<file path="src/rtl/gsim_pkg.sv">
// Shared types and constants for the banded Gauss-Seidel solver (gsim_param).
// Coefficients describe the fixed heptadiagonal matrix; RECIP approximates 1/DIAG in Q0.16.
package gsim_pkg;

  typedef enum logic [1:0] {
    S_IDLE,
    S_LOAD,
    S_CALC,
    S_OUT
  } state_e;

  localparam int FRAC     = 16;
  localparam int C1       = 13;
  localparam int C2       = 6;
  localparam int C3       = 1;
  localparam int DIAG     = 20;
  localparam int RECIP_SH = 16;
  localparam int RECIP    = ((1 << RECIP_SH) + DIAG / 2) / DIAG;

  // Clamp v to the signed range of a w-bit value; caller truncates to w bits.
  function automatic logic signed [63:0] saturate(input logic signed [63:0] v, input int w);
    logic signed [63:0] hi;
    logic signed [63:0] lo;
    hi = (64'sd1 <<< (w - 1)) - 64'sd1;
    lo = -(64'sd1 <<< (w - 1));
    if (v > hi) return hi;
    if (v < lo) return lo;
    return v;
  endfunction

endpackage

</file>
<file path="src/rtl/gsim_row_pe.sv">
// Single-row Gauss-Seidel update: x_new = sat(((b<<16) + band sum) * RECIP >>> RECIP_SH).
// Purely combinational; the sum is held at X_W+8 bits signed.
module gsim_row_pe
  import gsim_pkg::*;
#(
  parameter int B_W = 16,
  parameter int X_W = 32
) (
  input  logic signed [B_W-1:0] b_i,
  input  logic signed [X_W-1:0] xm1_i,
  input  logic signed [X_W-1:0] xm2_i,
  input  logic signed [X_W-1:0] xm3_i,
  input  logic signed [X_W-1:0] xp1_i,
  input  logic signed [X_W-1:0] xp2_i,
  input  logic signed [X_W-1:0] xp3_i,
  output logic signed [X_W-1:0] x_new_o
);

  localparam int S_W = X_W + 8;

  logic signed [S_W-1:0] b_e;
  logic signed [S_W-1:0] n1;
  logic signed [S_W-1:0] n2;
  logic signed [S_W-1:0] n3;
  logic signed [S_W-1:0] s;
  logic signed [63:0]    prod;
  logic signed [63:0]    sat;

  always_comb begin
    b_e  = S_W'(b_i);
    n1   = S_W'(xm1_i) + S_W'(xp1_i);
    n2   = S_W'(xm2_i) + S_W'(xp2_i);
    n3   = S_W'(xm3_i) + S_W'(xp3_i);
    s    = (b_e <<< FRAC) + S_W'(C1) * n1 - S_W'(C2) * n2 + S_W'(C3) * n3;
    // Arithmetic shift floors toward minus infinity, matching the reference rounding.
    prod = (64'(s) * 64'(RECIP)) >>> RECIP_SH;
    sat  = saturate(prod, X_W);
    x_new_o = X_W'(sat);
  end

endmodule

</file>
<file path="src/rtl/gsim_param.sv">
// Parametrised N-row banded Gauss-Seidel solver: stream b in, run sweeps, stream Q16.16 x out.
// Optional early exit on convergence when GSIM_CONV_EN is defined.
module gsim_param
  import gsim_pkg::*;
#(
  parameter int N      = 16,
  parameter int B_W    = 16,
  parameter int X_W    = 32,
  parameter int ITER_W = 8
`ifdef GSIM_CONV_EN
  , parameter logic [31:0] TOL = 32'd16
`endif
) (
  input  logic                     clk,
  input  logic                     rst_n,
  input  logic                     in_valid,
  output logic                     in_ready,
  input  logic signed [B_W-1:0]    b_in,
  input  logic        [ITER_W-1:0] iter_num,
  output logic                     out_valid,
  input  logic                     out_ready,
  output logic signed [X_W-1:0]    x_out,
  output logic                     out_last,
  output logic                     busy,
  output logic        [ITER_W-1:0] iter_used
);

  localparam int              IDX_W = $clog2(N);
  localparam logic [IDX_W-1:0] LAST = IDX_W'(N - 1);

  state_e                  state_q, state_d;
  logic [IDX_W-1:0]        row_q, row_d;
  logic [ITER_W-1:0]       sweep_q, sweep_d;
  logic [ITER_W-1:0]       iter_q, iter_d;
  logic [ITER_W-1:0]       used_q, used_d;
  logic [ITER_W-1:0]       sweep_inc;
  logic signed [B_W-1:0]   b_q [N];
  logic signed [X_W-1:0]   x_q [N];
  logic signed [X_W-1:0]   nb  [6];
  logic signed [X_W-1:0]   x_new;
  logic                    converged;

  // Lower neighbours already hold this sweep's values, which makes this Gauss-Seidel.
  always_comb begin
    nb = '{default: '0};
    for (int k = 1; k <= 3; k++) begin
      nb[k-1] = (int'(row_q) >= k)    ? x_q[row_q - IDX_W'(k)] : '0;
      nb[k+2] = (int'(row_q) + k < N) ? x_q[row_q + IDX_W'(k)] : '0;
    end
  end

  gsim_row_pe #(
    .B_W (B_W),
    .X_W (X_W)
  ) u_pe (
    .b_i     (b_q[row_q]),
    .xm1_i   (nb[0]),
    .xm2_i   (nb[1]),
    .xm3_i   (nb[2]),
    .xp1_i   (nb[3]),
    .xp2_i   (nb[4]),
    .xp3_i   (nb[5]),
    .x_new_o (x_new)
  );

  assign sweep_inc = sweep_q + ITER_W'(1);

`ifdef GSIM_CONV_EN
  logic        [X_W:0] dmax_q, dmax_d;
  logic        [X_W:0] delta;
  logic        [X_W:0] sweep_max;
  logic signed [X_W:0] diff;

  always_comb begin
    diff      = (X_W+1)'(x_new) - (X_W+1)'(x_q[row_q]);
    delta     = diff[X_W] ? $unsigned(-diff) : $unsigned(diff);
    sweep_max = (delta > dmax_q) ? delta : dmax_q;
    converged = (sweep_max <= (X_W+1)'(TOL));
    dmax_d    = '0;
    if (state_q == S_CALC && row_q != LAST) dmax_d = sweep_max;
  end

  always_ff @(posedge clk or negedge rst_n) begin
    if (!rst_n) dmax_q <= '0;
    else        dmax_q <= dmax_d;
  end
`else
  assign converged = 1'b0;
`endif

  // NOTE: every output and next-state value gets a default first so no latch can be inferred.
  always_comb begin
    state_d   = state_q;
    row_d     = row_q;
    sweep_d   = sweep_q;
    iter_d    = iter_q;
    used_d    = used_q;
    in_ready  = 1'b0;
    out_valid = 1'b0;
    out_last  = 1'b0;
    x_out     = '0;
    unique case (state_q)
      S_IDLE: begin
        in_ready = 1'b1;
        if (in_valid) begin
          iter_d  = (iter_num == '0) ? ITER_W'(1) : iter_num;
          row_d   = IDX_W'(1);
          state_d = S_LOAD;
        end
      end
      S_LOAD: begin
        in_ready = 1'b1;
        if (in_valid) begin
          if (row_q == LAST) begin
            row_d   = '0;
            sweep_d = '0;
            state_d = S_CALC;
          end else begin
            row_d = row_q + IDX_W'(1);
          end
        end
      end
      S_CALC: begin
        if (row_q == LAST) begin
          row_d = '0;
          if (sweep_inc == iter_q || converged) begin
            used_d  = sweep_inc;
            state_d = S_OUT;
          end else begin
            sweep_d = sweep_inc;
          end
        end else begin
          row_d = row_q + IDX_W'(1);
        end
      end
      S_OUT: begin
        out_valid = 1'b1;
        x_out     = x_q[row_q];
        out_last  = (row_q == LAST);
        if (out_ready) begin
          if (row_q == LAST) begin
            row_d   = '0;
            state_d = S_IDLE;
          end else begin
            row_d = row_q + IDX_W'(1);
          end
        end
      end
      default: state_d = S_IDLE;
    endcase
  end

  // NOTE: sequential state uses non-blocking assignments so all registers update together.
  always_ff @(posedge clk or negedge rst_n) begin
    if (!rst_n) begin
      state_q <= S_IDLE;
      row_q   <= '0;
      sweep_q <= '0;
      iter_q  <= '0;
      used_q  <= '0;
    end else begin
      state_q <= state_d;
      row_q   <= row_d;
      sweep_q <= sweep_d;
      iter_q  <= iter_d;
      used_q  <= used_d;
    end
  end

  // NOTE: the b and x arrays are reset because a reset must leave no stale solution behind.
  always_ff @(posedge clk or negedge rst_n) begin
    if (!rst_n) begin
      for (int i = 0; i < N; i++) begin
        b_q[i] <= '0;
        x_q[i] <= '0;
      end
    end else begin
      if (in_valid && in_ready) b_q[row_q] <= b_in;
      if (state_q == S_IDLE && in_valid) begin
        for (int i = 0; i < N; i++) x_q[i] <= '0;
      end else if (state_q == S_CALC) begin
        x_q[row_q] <= x_new;
      end
    end
  end

  assign busy      = (state_q != S_IDLE);
  assign iter_used = used_q;

endmodule

</file>
<file path="config.mk">
export PLATFORM = asap7
export DESIGN_NAME = gsim_param
export DESIGN_NICKNAME = d
export VERILOG_FILES = /design/src/rtl/gsim_pkg.sv /design/src/rtl/gsim_row_pe.sv /design/src/rtl/gsim_param.sv
export SDC_FILE = /design/constraint.sdc
export NUM_CORES = 2
export LEC_CHECK = 0
export ABC_AREA = 1
export BUFFER_PORTS_ARGS = -buffer_cell BUFx2_ASAP7_75t_R
export CORE_MARGIN = 1
export CORE_UTILIZATION = 70
export CORNER = BC
export CTS_CLUSTER_DIAMETER = 30
export DETAILED_ROUTE_END_ITERATION = 7
export MAX_ROUTING_LAYER = M5
export PLACE_DENSITY = 0.89
export SYNTH_ARGS = -nofsm -noshare
export SYNTH_HDL_FRONTEND = slang
export SYNTH_SLANG_ARGS = --single-unit
</file>
<file path="constraint.sdc">
# times in ps, capacitances in fF
create_clock -name clk -period 5040 [get_ports clk]
set_input_delay 1512 -clock clk [delete_from_list [all_inputs] [get_ports clk]]
set_output_delay 1512 -clock clk [all_outputs]
set_load 2 [all_outputs]
</file>
; After elaboration in Yosys (flattened, before gate mapping)
; Cells that the tools add are included.
[totals]
inputBits = 28
register_bits = 798
latchBits = 0
ram_bits = 0
mem_bits_ro = 0
output_inout_bits = 44
elab_cells = 174
n_memories = 0
[classes]
reduce_logical = 14
n_lt_le_gt_ge = 16
n_addsub = 16
div = 0
mux = 68
mul = 3
shifts = 0
bitwise = 7
eq_ne = 13
[ops]
columns = op, n
row1 = $mux 512, 2
row2 = $bmux 32 s4, 7
row3 = $mux 32, 26
row4 = $bwmux 512, 1
row5 = $bwmux 256, 1
row6 = $demux 32 s4, 1
row7 = $add 32x32->33, 3
row8 = $bmux 16 s4, 1
row9 = $demux 16 s4, 1
row10 = $mul 40x13->53 const B, 1
row11 = $mux 16, 3
row12 = $add 32x40->40, 1
row13 = $add 40x33->40, 1
row14 = $mul 3x40->39 const A, 1
row15 = $mul 5x40->40 const A, 1
row16 = $mux 8, 5
row17 = $sub 40x40->40, 1
row18 = $gt 37x32->1 const B, 1
row19 = $lt 37x32->1 const B, 1
row20 = $ge 5x5->1 const B, 7
row21 = $not 4->5, 7
row22 = $mux 4, 4
row23 = $ne 2x2->1 const B, 8
row24 = $pmux 4 s4, 1
row25 = other kinds (28), 51

; Depth between registers and ports, before layout
[logic_depth]
depth_word = 20
depth_mapped = 82
ltp_nobuf = 66

; Hierarchy
; A second synthesis with hierarchy kept.
[unflattened]
hier_cells = 9955
area_unflattened_um2 = 1151.543
[modules_own_cells]
columns = mod, n_inst, area_per_inst_um2, cells_each
row1 = gsim_param, 1, 838.117, 6986
row2 = gsim_row_pe, 1, 313.426, 2969

; Worst setup path before layout
; No wires, ideal clock.
[synth_timing]
path_type = reg-to-output
start = register row_q[0]
end = output x_out[31]
path_buffers = 17
arrival_ps = 570.0
slack_ps = 2958.0
path_stages_with_launch = 23
cell_sequence = DFFASRHQNx1 > BUFx6f > BUFx2 > BUFx2 > BUFx2 > BUFx2 > BUFx2 > BUFx2 > BUFx2 > BUFx2 > BUFx3 > BUFx2 > BUFx2 > BUFx2 > BUFx2 > BUFx2 > BUFx2 > BUFx2 > NOR2x1 > AO21x1 > AO32x1 > OR5x1 > AND2x2
[synth_between]
elab_chain_len = 5
[synth_rtl]
columns = element, line_no
row1 = from (decl), gsim_param.sv:32  ; logic [IDX_W-1:0] row_q, row_d;
row2 = from (signal assigned), gsim_param.sv:163  ; row_q <= row_d;
row3 = $not 4->5 (not written as such), gsim_param.sv:138  ; x_out = x_q[row_q];
row4 = $bmux 32 s4, gsim_param.sv:138
row5 = $mux 32 (not written as such) (2 in a row), gsim_param.sv:138
row6 = $mux 32, gsim_param.sv:102  ; unique case (state_q)
row7 = to (decl), gsim_param.sv:22  ; output logic signed [X_W-1:0] x_out,
; No other way between the ends. The select of a mux whose other input is x is not followed.

; Worst setup path in the final report
[layout_timing]
start = register row_q[0]
end = output x_out[22]
; Same word-level chain as after synthesis.

==> summary.md <==
| Metric | Value |
|---|---|
| Outcome | finished with violations |
| Failing checks | max-slew violations |
| Post-synthesis compound-gate area fraction | 0.3007 |
| WL/cell | 3.123 um |
| Hold slack | 40.00 ps |
| Synth cell types | 44 |
| H-tree Lvls | 2 |
| Clock slew at reported path FFs | 15 ps |
| Launch point of the worst path | row_q[0]$_DFFE_PN0P_ |
| Hold Crit Class | reg -> reg |
| Main combinational cell family by area after synthesis | compound AO/OA/AOI/OAI gates |
| All-layer global routing usage | 0.2838 |
| Detailed Route WL | 33780 um |
| Non-Filler Instances | 10818 |
| Worst-skew pair later-pin latency | 90 ps |
| F_max | 456.8 MHz |
| Yosys warnings | 1 |
| Via count | 93153 |
| CTS tree | built |
| Setup violations, final | 0 |
| Hold Violations, Final | 0 |
| Min-delay src | iter_q[0]$_DFFE_PN0P_ |
| CP Launch Type | flop |
| Detail Route Antenna Nets | 0 |
| Crit path time final | 2189 ps |
| Die X | 42.70 um |
| Xor-xnor portion of the synthesized cell area | 0.06838 |
| Final Max Tran Viols | 140 |
| Finished Core Util | 0.7245 |
| Worst-margin pin slew | 498.1 ps |
| FFs w/ async S/R, synth | 1.000 |
| M2 wire length | 8280 um |
| Via-to-Cell Ratio | 8.611 |
| Cts bufs inserted | 45 |
| Iter 0 DRT Violations | 2838 |
| Simple-Gate Fraction of Synth Area | 0.2280 |
| Critical path data arrival time | 677 ps |
| Post-synthesis area per instance | 0.1159 um2 |
| Starting density of the core | 0.7041 |
| Relative slew slack | -0.5567 |
| Placed insts | 10734 |
| Sequential fraction of the synthesis area | 0.2609 |
| Cts hold-fix bufs | 0 |
| PostCTS Resize Cnt | 0 |
| Crit path max fanout | 121 |
| DIE HEIGHT | 42.70 um |
| Port buffer count | 71 |
| Post-layout net count | 10694 |
| Sum Neg Setup Slack | 0 ps |
| Post-CTS Setup Bufs | 0 |
| I/O Pins | 72 |
| Ant. Diodes | 0 |
| Maximum number of pins on one net before global-route repair | 122 |
| Post-detail-place hpwl | 22480 um |
| Layout Area Growth over Synthesis | 2.907% |
| R2r startpoint | row_q[2]$_DFFE_PN0P_ |
| M3 WL post-DR | 16640 um |
| Clk buf depth | 3 |
| Unrepaired setup endpoints after global routing | false |
| Die area | 0.001823 mm2 |
| CP Capture Type | output pin |
| Fin crit share | 0.4343 |
| Gate Count Post-Synth | 10007 |
| Vias in the first global route | 81227 |
| TritonRoute pass-1 iters | 7 |
| Crit Path Category | reg -> out |
| Yosys reg bits | 798 |
| Adder-cell share of the synthesized area | 0.04661 |
| Std-Cell Core Area | 0.001647 mm2 |
| Prevailing post-synth register cell | DFFASRHQNx1 |
| Critical Path RT | 3528 ps |
| Root Driver | BUFx8 |
| Final Skew | 14.42 ps |
| DR WL M4 | 7559 um |
| Clock sink count | 798 |
| Max-Cap Viols | 0 |
| Drc violations | 0 |
| Fraction of layout cells with a size suffix above 1 | 0.2092 |
| Cell Area, Synth | 0.001159 mm2 |
| First-pass GRT wire length | 48740 um |
| Placer Congestion | 0.7711 |
| FP Rows | 150 |
| Congestion Overflow GR | 0 |
## critical path: stages, from the launching register on
cell,delay [ps]
DFFASRHQNx1,55
BUFx6f,43
BUFx6f,39
BUFx6f,86
NAND2x1,35
OA21x2,22
INVx1,6
AO32x1,21
OR5x1,35
AND2x2,18
BUFx2,16
## layout make-up
type | instances | area, um2
fill | 8052 | 453.6
multi-input combinational | 7172 | 746.5
tie | 798 | 34.90
tap | 376 | 10.96
clock buffer | 55 | 15.37
inverter | 1404 | 61.76
timing repair buffer | 188 | 17.15
sequential | 798 | 302.5
clock inverter | 27 | 4.039
## cell usage after synthesis, drive strengths merged, types with 41 or more instances
library cell | n | share of area
OR4 | 43 | 0.0038
AO221 | 41 | 0.0052
BUF | 632 | 0.042
XNOR2 | 57 | 0.0079
AND2 | 634 | 0.048
OA21 | 589 | 0.052
XOR2 | 437 | 0.060
AND3 | 129 | 0.0097
NOR2 | 1117 | 0.084
AO32 | 49 | 0.0049
AO21 | 1579 | 0.12
FA | 259 | 0.046
OA211 | 115 | 0.012
OAI21 | 670 | 0.067
DFFASRHQN | 798 | 0.26
AOI21 | 294 | 0.030
INV | 1404 | 0.053
NAND2 | 973 | 0.074
## layout by cell type, fill, tap and decap left out, drive strengths merged, types with 11 or more instances in the layout
master     instances
AO21            1579
OA21             589
DFFASRHQN        798
NAND2            973
OA22              16
OAI22             12
AOI22             15
AO22              29
AOI21            294
INV             1426
NOR2            1117
OR3               18
XNOR2             57
OA211            115
BUF              243
OR4               43
OAI21            670
FA               259
AND3             129
AO221             41
XOR2             437
TIEHI            798
NAND3             15
AND2             634
AO32              49
OR2               30
OR5               11
## sequential cells by signal (all words and copies together), names as in the netlist
register	cells
x_q	512
b_q	256
iter_q	8
iter_used	8
sweep_q	8
row_q	4
state_q	2
## worst paths after layout
| check | slack [ps] | to | cells after the start |
|---|---|---|---|
| min reg2reg | 40 | iter_q[0]$_DFFE_PN0P_ | 1 |
| max | 2851 | x_out[22] | 10 |
| min in group asynchronous | 1438 | x_q[182]$_DFFE_PN0P_ | 1 |
| max in group asynchronous | 3296 | x_q[451]$_DFFE_PN0P_ | 3 |
| max reg2reg | 2942 | x_q[262]$_DFFE_PN0P_ | 61 |
| min | 40 | iter_q[0]$_DFFE_PN0P_ | 1 |
## kinds of logic (layout without fill, tap and decap cells)
group,after synthesis,in the layout
AO/OA/AOI/OAI,3423,3423
AND/OR/NAND/NOR,2987,2987
buffers and inverters,2036,1674
flip-flops,798,798
XOR/XNOR,494,494
adder cells (fa/ha/maj),268,268
other,1,798
## per-stage QoR
step | area (um2) | worst slack, ps
floorplan | 1194 | 2958
detailed placement | 1173 | 3053
global placement | 1173 | 3071
CTS | 1193 | 2994
global route | 1193 | 2930
finish | 1193 | 2851
## routing by layer
metal / up-vias / track usage / part of all wire
M1: 31637 / - / -
M2: 49546 / 0.4796 / 0.25
M3: 10842 / 0.4604 / 0.49
M4: 1128 / 0.07997 / 0.22
M5: 0 / 0.04567 / 0.039
M6: 0 / - / 0
M7: - / - / 0
Power is not shown: default switching activity piles up to over one toggle a cycle in this logic, so the estimate is an artifact.
